$ cat src/rtl/mips_pkg.sv
// Shared definitions for the MIPS multi-cycle control unit: opcodes, datapath
// select encodings, the state enum seen on the debug port, and the control bundle.
package mips_pkg;

  localparam logic [5:0] OP_RTYPE = 6'b000000;
  localparam logic [5:0] OP_LW    = 6'b100011;
  localparam logic [5:0] OP_SW    = 6'b101011;
  localparam logic [5:0] OP_BEQ   = 6'b000100;
  localparam logic [5:0] OP_J     = 6'b000010;
  localparam logic [5:0] OP_ADDI  = 6'b001000;

  localparam logic [1:0] ALU_ADD   = 2'b00;
  localparam logic [1:0] ALU_SUB   = 2'b01;
  localparam logic [1:0] ALU_FUNCT = 2'b10;

  localparam logic [1:0] PC_ALU    = 2'b00;
  localparam logic [1:0] PC_ALUOUT = 2'b01;
  localparam logic [1:0] PC_JUMP   = 2'b10;

  localparam logic [1:0] SRCB_B      = 2'b00;
  localparam logic [1:0] SRCB_FOUR   = 2'b01;
  localparam logic [1:0] SRCB_IMM    = 2'b10;
  localparam logic [1:0] SRCB_IMM_SH = 2'b11;

  typedef enum logic [3:0] {
    S_RST      = 4'd0,
    S_FETCH    = 4'd1,
    S_DECODE   = 4'd2,
    S_MEM_ADDR = 4'd3,
    S_MEM_RD   = 4'd4,
    S_MEM_WB   = 4'd5,
    S_MEM_WR   = 4'd6,
    S_EXEC     = 4'd7,
    S_R_WB     = 4'd8,
    S_BRANCH   = 4'd9,
    S_JUMP     = 4'd10,
    S_ADDI_EX  = 4'd11,
    S_ADDI_WB  = 4'd12
  } state_e;

  typedef struct packed {
    logic       pc_write;
    logic       pc_write_cond;
    logic       i_or_d;
    logic       mem_read;
    logic       mem_write;
    logic       ir_write;
    logic       mem_to_reg;
    logic       reg_dst;
    logic       reg_write;
    logic       alu_src_a;
    logic [1:0] alu_src_b;
    logic [1:0] alu_op;
    logic [1:0] pc_source;
    logic       illegal_op;
  } ctrl_t;

  function automatic logic op_supported(input logic [5:0] op);
    return (op == OP_RTYPE) || (op == OP_LW) || (op == OP_SW) ||
           (op == OP_BEQ) || (op == OP_J) || (op == OP_ADDI);
  endfunction

endpackage

$ cat src/rtl/mips_ctrl_decode.sv
// Combinational state-to-control decoder. Only FETCH (mem_ready gating of the
// writes) and DECODE (illegal opcode flag) look at anything besides the state.
module mips_ctrl_decode
  import mips_pkg::*;
(
  input  state_e     state,
  input  logic [5:0] opcode,
  input  logic       mem_ready,
  output ctrl_t      ctrl
);

  always_comb begin
    ctrl = '0;
    unique case (state)
      S_FETCH: begin
        ctrl.mem_read  = 1'b1;
        ctrl.i_or_d    = 1'b0;
        ctrl.alu_src_a = 1'b0;
        ctrl.alu_src_b = SRCB_FOUR;
        ctrl.alu_op    = ALU_ADD;
        ctrl.pc_source = PC_ALU;
        // PC+4 and IR load only land on the cycle memory delivers the word
        ctrl.ir_write  = mem_ready;
        ctrl.pc_write  = mem_ready;
      end
      S_DECODE: begin
        ctrl.alu_src_a  = 1'b0;
        ctrl.alu_src_b  = SRCB_IMM_SH;
        ctrl.alu_op     = ALU_ADD;
        ctrl.illegal_op = !op_supported(opcode);
      end
      S_MEM_ADDR: begin
        ctrl.alu_src_a = 1'b1;
        ctrl.alu_src_b = SRCB_IMM;
        ctrl.alu_op    = ALU_ADD;
      end
      S_MEM_RD: begin
        ctrl.mem_read = 1'b1;
        ctrl.i_or_d   = 1'b1;
      end
      S_MEM_WB: begin
        ctrl.reg_dst    = 1'b0;
        ctrl.mem_to_reg = 1'b1;
        ctrl.reg_write  = 1'b1;
      end
      S_MEM_WR: begin
        ctrl.mem_write = 1'b1;
        ctrl.i_or_d    = 1'b1;
      end
      S_EXEC: begin
        ctrl.alu_src_a = 1'b1;
        ctrl.alu_src_b = SRCB_B;
        ctrl.alu_op    = ALU_FUNCT;
      end
      S_R_WB: begin
        ctrl.reg_dst    = 1'b1;
        ctrl.mem_to_reg = 1'b0;
        ctrl.reg_write  = 1'b1;
      end
      S_BRANCH: begin
        ctrl.alu_src_a     = 1'b1;
        ctrl.alu_src_b     = SRCB_B;
        ctrl.alu_op        = ALU_SUB;
        ctrl.pc_write_cond = 1'b1;
        ctrl.pc_source     = PC_ALUOUT;
      end
      S_JUMP: begin
        ctrl.pc_write  = 1'b1;
        ctrl.pc_source = PC_JUMP;
      end
      S_ADDI_EX: begin
        ctrl.alu_src_a = 1'b1;
        ctrl.alu_src_b = SRCB_IMM;
        ctrl.alu_op    = ALU_ADD;
      end
      S_ADDI_WB: begin
        ctrl.reg_dst    = 1'b0;
        ctrl.mem_to_reg = 1'b0;
        ctrl.reg_write  = 1'b1;
      end
      default: ctrl = '0;
    endcase
  end

endmodule

$ cat src/rtl/mips_multicycle_control.sv
// MIPS multi-cycle control unit: state register and next-state logic; the
// control outputs come from the mips_ctrl_decode instance.
module mips_multicycle_control
  import mips_pkg::*;
(
  input  logic       clk,
  input  logic       rst,
  input  logic [5:0] opcode,
  input  logic       mem_ready,
  output logic       pc_write,
  output logic       pc_write_cond,
  output logic       i_or_d,
  output logic       mem_read,
  output logic       mem_write,
  output logic       ir_write,
  output logic       mem_to_reg,
  output logic       reg_dst,
  output logic       reg_write,
  output logic       alu_src_a,
  output logic [1:0] alu_src_b,
  output logic [1:0] alu_op,
  output logic [1:0] pc_source,
  output logic       illegal_op,
  output logic [3:0] state_dbg
);

  state_e state_q, state_d;
  ctrl_t  ctrl;

  always_ff @(posedge clk) begin
    if (rst) state_q <= S_RST;
    else     state_q <= state_d;
  end

  always_comb begin
    state_d = state_q;
    unique case (state_q)
      S_RST:      state_d = S_FETCH;
      S_FETCH:    if (mem_ready) state_d = S_DECODE;
      S_DECODE: begin
        unique case (opcode)
          OP_LW, OP_SW: state_d = S_MEM_ADDR;
          OP_RTYPE:     state_d = S_EXEC;
          OP_BEQ:       state_d = S_BRANCH;
          OP_J:         state_d = S_JUMP;
          OP_ADDI:      state_d = S_ADDI_EX;
          default:      state_d = S_FETCH;
        endcase
      end
      // Only LW/SW reach here; anything else (IR corrupted) recovers via FETCH
      S_MEM_ADDR: begin
        if (opcode == OP_LW)      state_d = S_MEM_RD;
        else if (opcode == OP_SW) state_d = S_MEM_WR;
        else                      state_d = S_FETCH;
      end
      S_MEM_RD:   if (mem_ready) state_d = S_MEM_WB;
      S_MEM_WB:   state_d = S_FETCH;
      S_MEM_WR:   if (mem_ready) state_d = S_FETCH;
      S_EXEC:     state_d = S_R_WB;
      S_R_WB:     state_d = S_FETCH;
      S_BRANCH:   state_d = S_FETCH;
      S_JUMP:     state_d = S_FETCH;
      S_ADDI_EX:  state_d = S_ADDI_WB;
      S_ADDI_WB:  state_d = S_FETCH;
      default:    state_d = S_RST;
    endcase
  end

  mips_ctrl_decode u_decode (
    .state     (state_q),
    .opcode    (opcode),
    .mem_ready (mem_ready),
    .ctrl      (ctrl)
  );

  assign pc_write      = ctrl.pc_write;
  assign pc_write_cond = ctrl.pc_write_cond;
  assign i_or_d        = ctrl.i_or_d;
  assign mem_read      = ctrl.mem_read;
  assign mem_write     = ctrl.mem_write;
  assign ir_write      = ctrl.ir_write;
  assign mem_to_reg    = ctrl.mem_to_reg;
  assign reg_dst       = ctrl.reg_dst;
  assign reg_write     = ctrl.reg_write;
  assign alu_src_a     = ctrl.alu_src_a;
  assign alu_src_b     = ctrl.alu_src_b;
  assign alu_op        = ctrl.alu_op;
  assign pc_source     = ctrl.pc_source;
  assign illegal_op    = ctrl.illegal_op;
  assign state_dbg     = state_q;

endmodule

$ cat config.mk
export PLATFORM = ihp-sg13g2
export DESIGN_NAME = mips_multicycle_control
export DESIGN_NICKNAME = d
export VERILOG_FILES = /design/src/rtl/mips_pkg.sv /design/src/rtl/mips_ctrl_decode.sv /design/src/rtl/mips_multicycle_control.sv
export SDC_FILE = /design/constraint.sdc
export NUM_CORES = 1
export LEC_CHECK = 0
export BUFFER_PORTS_ARGS = -buffer_cell sg13g2_buf_4
export CAP_MARGIN = 40
export CORE_AREA = 18 18 81 84
export DETAILED_ROUTE_END_ITERATION = 8
export DIE_AREA = 0 0 99 102
export PLACE_DENSITY_LB_ADDON = 0.1
export SLEW_MARGIN = 10
export SYNTH_ARGS = -nofsm -noshare
export SYNTH_HDL_FRONTEND = slang
export SYNTH_SLANG_ARGS = --single-unit
$ cat constraint.sdc
create_clock -name clk -period 1.1 [get_ports clk]
set_clock_uncertainty 0.05 [all_clocks]
set_input_delay 0.22 -clock clk [delete_from_list [all_inputs] [get_ports clk]]
set_output_delay 0.22 -clock clk [all_outputs]
set_load 0.02 [all_outputs]
## Word level (Yosys, flattened, before mapping)

Index checks and enable logic that the tools add are counted.

- Mux-type cells: 17
- Bitwise logic cells: 0
- Multiply operators: 0
- Shift operators: 0
- Divide/modulo/power cells: 0
- Add/sub/neg operators: 0
- Reduce and logical (&&, ||, !) cells: 14
- Eq/ne operators: 20
- $lt $le $gt $ge: 0

Operator list:

| operator | number |
|---|---|
| $pmux W4 S8 | 1 |
| $pmux W5 S5 | 1 |
| $eq A4 B4 Y1 const B | 5 |
| $pmux W4 S5 | 1 |
| $eq A4 B3 Y1 const B | 4 |
| $eq A6 B6 Y1 const B | 2 |
| $mux W4 | 3 |
| $pmux W3 S3 | 1 |
| $eq A4 B2 Y1 const B | 2 |
| $reduce_or A2 Y1 | 4 |
| $eq A6 B2 Y1 const B | 1 |
| $eq A6 B3 Y1 const B | 1 |
| $eq A6 B4 Y1 const B | 1 |
| $logic_not A6 Y1 | 1 |
| $mux W1 | 6 |
| $mux W3 | 2 |
| $ne A2 B2 Y1 const B | 3 |
| $reduce_or A6 Y1 | 1 |
| $logic_or A1 B1 Y1 | 5 |
| $eq A4 B1 Y1 const B | 1 |
| $logic_not A4 Y1 | 1 |
| $pmux W2 S2 | 1 |
| $reduce_and A3 Y1 | 1 |
| $pmux W1 S2 | 1 |
| $logic_not A1 Y1 | 1 |

- Bits in registers: 4
- Output and inout port bits: 21
- Word-level logic and storage cells: 52
- Memories kept: 0
- Memory bits (read-only): 0
- Bits in writable memories: 0
- Latch bits: 0

## Longest topological paths before layout

Gate-level depths: netlist of the first run.

- Depth after elaboration: 8
- Mapped depth: 6
- Depth with buffers taken out: 4

## By module

Synthesis of the first run repeated with hierarchy kept, for this count alone.

- Cell total of the unflattened synthesis: 97
- Area, all modules: 1175.6 sq um

By module, submodules not included:

| module | seq. area each (sq um) | instances | area each (sq um) | cells an instance |
|---|---|---|---|---|
| mips_multicycle_control | 196.0 | 1 | 790.9 | 60 |
| mips_ctrl_decode | 0.0 | 1 | 384.7 | 37 |

## Worst setup path before layout of the first run

No wires, ideal clock.

- Path kind: flip-flop to output port
- Start: reg state_q[0], in the netlist state_dbg[0]
- End: out alu_op[0]
- Slack: -0.140 ns
- Cell stages (with the launch flop): 6
- Arrival time: 0.970 ns
- Required time: 0.830 ns
- Path through: dfrbpq_1 > buf_16 > buf_8 > nand2_1 > nor3_1 > buf_1

- Cells in the longest elaborated chain, start to end: 3

RTL lines:

| what | line | source |
|---|---|---|
| start, declared | mips_multicycle_control.sv:27 | `state_e state_q, state_d;` |
| start signal, assigned | mips_multicycle_control.sv:32 | `else state_q <= state_d;` |
| $eq A4 B2 Y1 or $eq A4 B4 Y1 (tied branches) | mips_ctrl_decode.sv:14 | `unique case (state)` |
| $reduce_or A2 Y1 (no line) | - |  |
| $pmux W5 S5 (*) | mips_ctrl_decode.sv:14 |  |
| end, declared | mips_multicycle_control.sv:21 | `output logic [1:0] alu_op,` |

Mark *: on every way between the ends. The rest lies on a longest branch, timed or not.

## Worst setup path in the final report of the first run

- Start: in opcode[5]
- End: out illegal_op

- Cells in the longest elaborated chain, start to end: 8

RTL lines:

| what | line | source |
|---|---|---|
| start, declared | mips_multicycle_control.sv:8 | `input logic [5:0] opcode,` |
| $eq A6 B6 Y1 or $logic_not A6 Y1 (tied branches) | mips_pkg.sv:59 | `return (op == OP_RTYPE) \|\| (op == OP_LW) \|\| (op == OP_SW) \|\|` |
| $logic_or A1 B1 Y1 (3 in a row) | mips_pkg.sv:59 |  |
| $logic_or A1 B1 Y1 | mips_pkg.sv:60 | `(op == OP_BEQ) \|\| (op == OP_J) \|\| (op == OP_ADDI);` |
| $logic_or A1 B1 Y1 (*) | mips_pkg.sv:60 |  |
| $logic_not A1 Y1 (*) | mips_ctrl_decode.sv:30 | `ctrl.illegal_op = !op_supported(opcode);` |
| $mux W1 (*) | mips_ctrl_decode.sv:14 |  |
| end, declared | mips_multicycle_control.sv:23 | `output logic illegal_op,` |

Marks and branches as above.

==> metrics.md, run 1 <==
| Metric | Value |
|---|---|
| Switching part of the total | `between 30% and 40%` |
| Synth top area share | `about 17%` |
| Vias per cell | `between 5 and 6` |
| Tapcell count | `0` |
| Post-Place Cells | `140` |
| Total clock sinks | `4` |
| Pwr Density | `372.2 mW/mm2` |
| Most frequent cell after synthesis | `nor2_1` |
| CORE AREA | `0.004010 mm2` |
| Post-route cell area | `roughly 0.0019 mm2` |
| Post-DRT Antenna Nets | `0` |
| Worst min path class | `in2reg` |
| Crit end category | `output pin` |
| Top post-synthesis cells by area | `dfrbpq_1, nor2_1, o21ai_1` |
| Initial Utilization | `28.24%` |
| Clock H-tree levels | `1` |
| Metal4 Use GR | `0%` |
| Wirelength per Cell | `about 20 um` |
| GR Util Metal2 | `around an eighth` |
| ANT cells | `0` |
| Clk pwr share | `between 10 and 15%` |
| Max Fclk | `about 900 MHz` |
| Hold_ws | `roughly 0.19 ns` |
| Maximum vdd ir drop | `around 0.0025 V` |
| WP buf/inv | `2` |
| WP data arrival | `0.85 ns` |
| Synth cell count leaders | `nor2_1, o21ai_1, inv_1, nand2_1, nor3_1` |
| Area Overhead vs Synth | `65.38%` |
| Ratio of cells with drive above 1 in the final layout | `38.46%` |
| First-pass DRT Iterations | `4` |
| Failing checks | `setup timing` |
| Die outline width | `99 um` |
| Fin cells | `about 160` |
| Post-Place Worst Slack | `-0.03189 ns` |
| Final Hold Vio Count | `0` |
| Post-CTS Hold Buffers | `0` |
| Cell taking the most area after synthesis | `dfrbpq_1` |
| Total track usage | `4.464%` |
| Post-synth top flop | `dfrbpq_1` |
| Port bufs | `29` |
| CP Launch Type | `input port` |
| Final Core Density | `46.70%` |
| # IOs | `30` |
| Int Power | `between 400 and 500 uW` |
| First-pass GRT wire length | `between 4000 and 5000 um` |
| CTS buffer count | `3` |
| Final worst slack | `-0.01656 ns` |
| Row cnt | `17` |
| Max-cap viol count | `0` |
| DR iter-0 viols | `40` |
| Final Wtd Congestion | `0.5034` |
| Die Span Y | `around 100 um` |
| Register area share after synthesis | `between 15 and 20%` |
| Crit path time final | `around 1.1 ns` |
| # DRC | `0` |
| Largest net degree at the start of global routing | `9` |
| Max-slew violations | `0` |
| Mapped Area | `roughly 0.0011 mm2` |
| Worst slew margin | `around 93%` |
| Portion of total power attributed to sequential cells | `between 30 and 40%` |
| Initial antenna violation count | `0` |
| Crit path cell chain | `buf_4, or2_1, o21ai_1, a22oi_1, and4_1, buf_4` |
| Max FFs per register | `4` |
| DRT Wirelength | `roughly 3200 um` |
| Vias | `801` |
| Net switching power | `roughly 230 uW` |
| Leak Pwr | `about 0.15 uW` |
| Cell variety after synth | `33` |
| Final setup vio count | `2` |
| Worst-path clk slew | `around 0.030 ns` |
| Syn_area_per_cell | `~13 um2` |
| Yosys reg bits | `4` |
| RSZ-0062 raised after global routing | `true` |
| Die area | `roughly 0.010 mm2` |
| Vias in the first global route | `808` |
| Dpl cell area | `around 0.0017 mm2` |
| Tightest Pin Transition | `0.1710 ns` |
| Clock root cell | `buf_2` |
| Final period util | `101.5%` |
| Logic pwr share | `52.5%` |
| TritonCTS clock tree | `built` |
| GRT Metal3 Usage | `under 10%` |
| Gr busiest metal | `Metal2` |
| Crit Path Class | `in2out` |
| CP max stage delay | `roughly 0.15 ns` |
| Most used cell, CP | `buf_4` |
| Post-synthesis cell count | `89` |
| CP required | `0.83 ns` |
| Final nets | `166` |
| Ys Warns | `1` |
| Max-fanout violation count | `0` |
| Fillers | `roughly 260` |
| Detailed placer's ending HPWL | `2580 um` |
| Crit Path Max Fanout | `3` |
| Gr ovfl total | `0` |
| CTS max path bufs | `2` |
| Outcome | `finished with violations` |
| Clock Latency Late Sink | `approximately 0.14 ns` |
| Critical path's top delay family | `compound AO/OA/AOI/OAI gates` |
| CP max stage cell | `o21ai_1` |
-- worst paths after layout --
path                                   start           end  slack (ns)  cells after the start
worst min-delay path                     rst  state_dbg[2]        0.19                      2
worst max-delay path               opcode[5]    illegal_op       -0.02                      6
worst max register to register  state_dbg[0]  state_dbg[0]        0.05                      9
worst min register to register  state_dbg[0]  state_dbg[2]        0.40                      3
-- metrics by stage --
| stage | setup TNS (ns) | total power, uW |
|---|---|---|
| after floorplan | 0 | 430.8 |
| after detailed placement | -0.03189 | 555.1 |
| after global placement | -0.01256 | 553.4 |
| after global routing | -0.4574 | 745.5 |
| final | -0.01681 | 697.0 |
| after CTS | -0.02481 | 676.4 |
-- cells in the final DEF, fill, tap and decap left out, drive strengths merged, types with 4 or more instances in the layout --
master,netlist,routed
buf,7,71
nor2,11,11
o21ai,7,7
inv,6,6
and2,5,5
nand2,5,5
nor3,5,5
a21oi,4,4
or2,4,4
dfrbpq,4,4
tiehi,1,4
and4,4,4
-- layer usage --
layer   vias up  routed length (um)
Metal2      340                1904
Metal1      453                   -
Metal3        8                1216
Metal4        0                  34
Metal5        -                   0
-- final cells by class --
cell class	count	area (um2)	area share [%]
Clock buffer	4	34.47	1.841
Inverter	6	39.92	2.132
Multi-Input combinational cell	71	791.1	42.25
Sequential cell	4	203.2	10.85
Tie cell	4	29.03	1.550
Timing Repair Buffer	67	774.7	41.38
-- logic make-up after synthesis --
family                    share of synthesized area, %
and+or+nand+nor                                  44.56
AOI/OAI and AO/OA                                15.54
buffers and inverters                            14.91
DFF                                              17.31
xor gates and xnor gates                         3.847
muxes                                            3.205
other                                           0.6411
-- power groups by stage --
stage | registers (uW) | logic [uW] | clock network, uW
floorplan | 236 | 195 | 0
global placement | 232 | 321 | 0
detailed placement | 233 | 322 | 0
CTS | 230 | 343 | 103
global route | 233 | 398 | 114
finish | 231 | 366 | 100
-- worst reg2reg max path, delay by kind of cell (launching register included) --
| kind | cells | stage delay (ns) |
|---|---|---|
| buffers and inverters | 6 | 0.37 |
| flip-flops | 1 | 0.21 |
| AND/OR/NAND/NOR | 2 | 0.17 |
| AO/OA/AOI/OAI | 1 | 0.11 |
-- repair_timing --
action                     4_1_cts  5_1_grt
cloned                           0        0
pin swaps                        7        8
setup buffers                    4        8
resized for setup                8        7
setup endpoints to repair       14       14
(Power assumes the default switching activity.)
==> run 2: changes to the inputs <==
- ABC_AREA: not set -> 1
- CORE_AREA: 18 18 81 84 -> 25 25 88 91
- DIE_AREA: 0 0 99 102 -> 0 0 113 116
==> metrics.md, run 2 <==
| Metric | Value |
|---|---|
| Crit Path Max Fanout | `5 (was 3)` |
| Logic pwr share | `68.4% (was 52.5%)` |
| Most frequent cells in the layout | `buf_4, buf_1, nand2_1, nor2_1 (was buf_1, buf_4, nor2_1, o21ai_1, buf_2)` |
| Vias in the first global route | `759 (was 808)` |
| Max FFs per register | `4 (unchanged)` |
| WP data arrival | `0.84 ns (was 0.85 ns)` |
| GRT Metal3 Usage | `5.907% (was 6.689%)` |
| Failing checks | `setup timing (unchanged)` |
| Clock H-tree levels | `1 (unchanged)` |
| Total track usage | `3.068% (was 4.464%)` |
| Cell variety after synth | `19 (was 33)` |
| Worst-path clk slew | `0.03 ns (about the same)` |
| Worst slew margin | `93.55% (was 93.18%)` |
| Final period util | `101.3% (was 101.5%)` |
| Syn_area_per_cell | `9.818 um2 (was 12.72 um2)` |
| Ratio of cells with drive above 1 in the final layout | `44.83% (was 38.46%)` |
| Int Power | `755.9 uW (was 471.1 uW)` |
| Switching part of the total | `40.18% (was 32.38%)` |
| Max-cap viol count | `0 (unchanged)` |
| CTS buffer count | `3 (unchanged)` |
| Tapcell count | `0 (unchanged)` |
| Die area | `0.01311 mm2 (was 0.01010 mm2)` |
| Area Overhead vs Synth | `85.83% (was 65.38%)` |
| Post-synthesis cell count | `90 (was 89)` |
| Portion of total power attributed to sequential cells | `23.4% (was 33.2%)` |
| # DRC | `0 (unchanged)` |
| Most common cell after layout, fill and taps aside | `buf_4 (was buf_1)` |
| Crit Path Class | `reg2out (was in2out)` |
| CP required | `0.83 ns (about the same)` |
| Cell taking the most area after synthesis | `dfrbpq_1 (unchanged)` |
| Outcome | `finished with violations (unchanged)` |
| Tot Pwr | `1264 uW (was 697.0 uW)` |
| Die Span Y | `116 um (was 102 um)` |
| Post-Place Cells | `130 (was 140)` |
| Mapped Area | `883.6 um2 (was 0.001132 mm2)` |
| Largest net degree at the start of global routing | `7 (was 9)` |
| Yosys reg bits | `4 (unchanged)` |
| Max Fclk | `897.2 MHz (was 895.6 MHz)` |
| Initial Utilization | `22.04% (was 28.24%)` |
| Fillers | `279 (was 261)` |
| Die outline width | `113 um (was 99 um)` |
| Vias | `688 (was 801)` |
| Tightest Pin Transition | `0.1616 ns (was 0.1710 ns)` |
| Clock root cell | `buf_2 (unchanged)` |
| CORE AREA | `0.004010 mm2 (unchanged)` |
| # IOs | `30 (unchanged)` |
| Worst min path class | `in2reg (unchanged)` |
| Final nets | `155 (was 166)` |
| Initial antenna violation count | `0 (unchanged)` |
| Pwr Density | `769.7 mW/mm2 (was 372.2 mW/mm2)` |
| Maximum vdd ir drop | `0.005493 V (was 0.002485 V)` |
| Synth cell count leaders | `nor2_1, nand2_1, inv_1 (was nor2_1, o21ai_1, inv_1, nand2_1, nor3_1)` |
| Clk pwr share | `8.2% (was 14.4%)` |
| Metal4 Use GR | `0% (unchanged)` |
| Max-fanout violation count | `0 (unchanged)` |
| Post-DRT Antenna Nets | `0 (unchanged)` |
| DR iter-0 viols | `19 (was 40)` |
| Port bufs | `29 (unchanged)` |
| Final worst slack | `-0.01464 ns (was -0.01656 ns)` |
| Ys Warns | `1 (unchanged)` |
| Leak Pwr | `0.1585 uW (was 0.1467 uW)` |
| GR Util Metal2 | `6.364% (was 11.66%)` |
| Fin cells | `145 (was 156)` |
| TritonCTS clock tree | `built (unchanged)` |
| Detailed placer's ending HPWL | `2450 um (was 2580 um)` |
| Net switching power | `507.8 uW (was 225.7 uW)` |
| Synth top area share | `22.18% (was 17.31%)` |
| Crit path time final | `1.115 ns (was 1.117 ns)` |
| Max-slew violations | `0 (unchanged)` |
| CTS max path bufs | `2 (unchanged)` |
| Gr busiest metal | `Metal2 (unchanged)` |
| Vias per cell | `4.745 (was 5.135)` |
| Row cnt | `17 (unchanged)` |
| Crit end category | `output pin (unchanged)` |
| Most frequent cell after synthesis | `nor2_1 (unchanged)` |
| Gr ovfl total | `0 (unchanged)` |
| Clock Latency Late Sink | `0.14 ns (about the same)` |
| First-pass DRT Iterations | `3 (was 4)` |
| RSZ-0062 raised after global routing | `true (unchanged)` |
| DRT Wirelength | `2875 um (was 3155 um)` |
| CP Launch Type | `flop (was input port)` |
| Post-synth top flop | `dfrbpq_1 (unchanged)` |
| Total clock sinks | `4 (unchanged)` |
| ANT cells | `0 (unchanged)` |
| Register area share after synthesis | `22.18% (was 17.31%)` |
| Final setup vio count | `3 (was 2)` |
| Final Wtd Congestion | `0.5527 (was 0.5034)` |
| Wirelength per Cell | `19.83 um (was 20.22 um)` |
| Top post-synthesis cells by area | `dfrbpq_1, nor2_1, nand2_1 (was dfrbpq_1, nor2_1, o21ai_1)` |
| First-pass GRT wire length | `4377 um (was 4989 um)` |
| Final Hold Vio Count | `0 (unchanged)` |
run 2: changes by cell type after synthesis, sizes merged, moves of 4 or more:
cell / previous run / this run
inv: 6 / 15
and4: 4 / 0
and2: 5 / 0
nor2: 11 / 21
nand2: 5 / 21
buf: 7 / 2
run 2: timing repair:
item | in CTS | in global routing
pin swaps | 2 | 6
hold buffers | 0 | 0
resized for setup | 21 | 7
setup endpoints to repair | 14 | 15
setup buffers | 6 | 5
run 2: final timing paths:
check | start | end | slack (ns) | cells past startpoint
max | state_dbg[0] | pc_write | -0.01 | 6
max reg2reg | state_dbg[0] | state_dbg[0] | 0.09 | 7
min reg2reg | state_dbg[0] | state_dbg[0] | 0.41 | 3
min | rst | state_dbg[3] | 0.15 | 2
run 2: cell families (layout without fill, tap and decap cells):
logic type	after synthesis	count (layout)	share of synthesized area (%)
AOI/OAI and AO/OA	13	13	13.96
other	1	4	0.8214
buffers and inverters	17	69	12.12
and+or+nand+nor	55	55	50.93
DFF	4	4	22.18
run 2: routing by layer:
layer | vias to the layer above | wire [um]
Metal5 | - | 0
Metal2 | 304 | 1417
Metal1 | 384 | -
Metal4 | 0 | 0
Metal3 | 0 | 1458
run 2: worst max-delay path, cell delays in order (launching register included):
cell and delay (ns):
dfrbpq_2 0.22, inv_4 0.03, nor2_2 0.05, nand3_1 0.13
nor2_2 0.09, or2_1 0.10, buf_8 0.08
run 2: per-stage QoR:
stage / setup TNS (ns) / util (%) / setup WS, ns / hold slack [ns] / area (um2)
finish: -0.02646 / 40.95 / -0.01464 / 0.1545 / 1642
detailed placement: 0 / 35.02 / 0.01092 / 0.3024 / 1404
CTS: -0.09588 / 39.05 / -0.02602 / 0.1541 / 1566
global route: -0.4956 / 40.95 / -0.08212 / 0.1460 / 1642
floorplan: 0 / - / 0.006301 / 0.2227 / 925.3
global placement: 0 / 35.02 / 0.02359 / 0.3001 / 1404
run 2: layout make-up:
cell class                      count  area, um2  share of cell area, %
Inverter                           15      97.98                  5.967
Clock buffer                        4      34.47                  2.099
Tie cell                            4      29.03                  1.768
Timing Repair Buffer               50      638.7                  38.90
Multi-Input combinational cell     68      638.7                  38.90
Sequential cell                     4      203.2                  12.38
run 2: power groups by stage:
stage	clock, uW	combinational [uW]	sequential (uW)
after global placement	0	669	304
after CTS	105	826	300
after detailed placement	0	663	304
after floorplan	0	327	323
after global routing	116	950	300
final	103	864	296
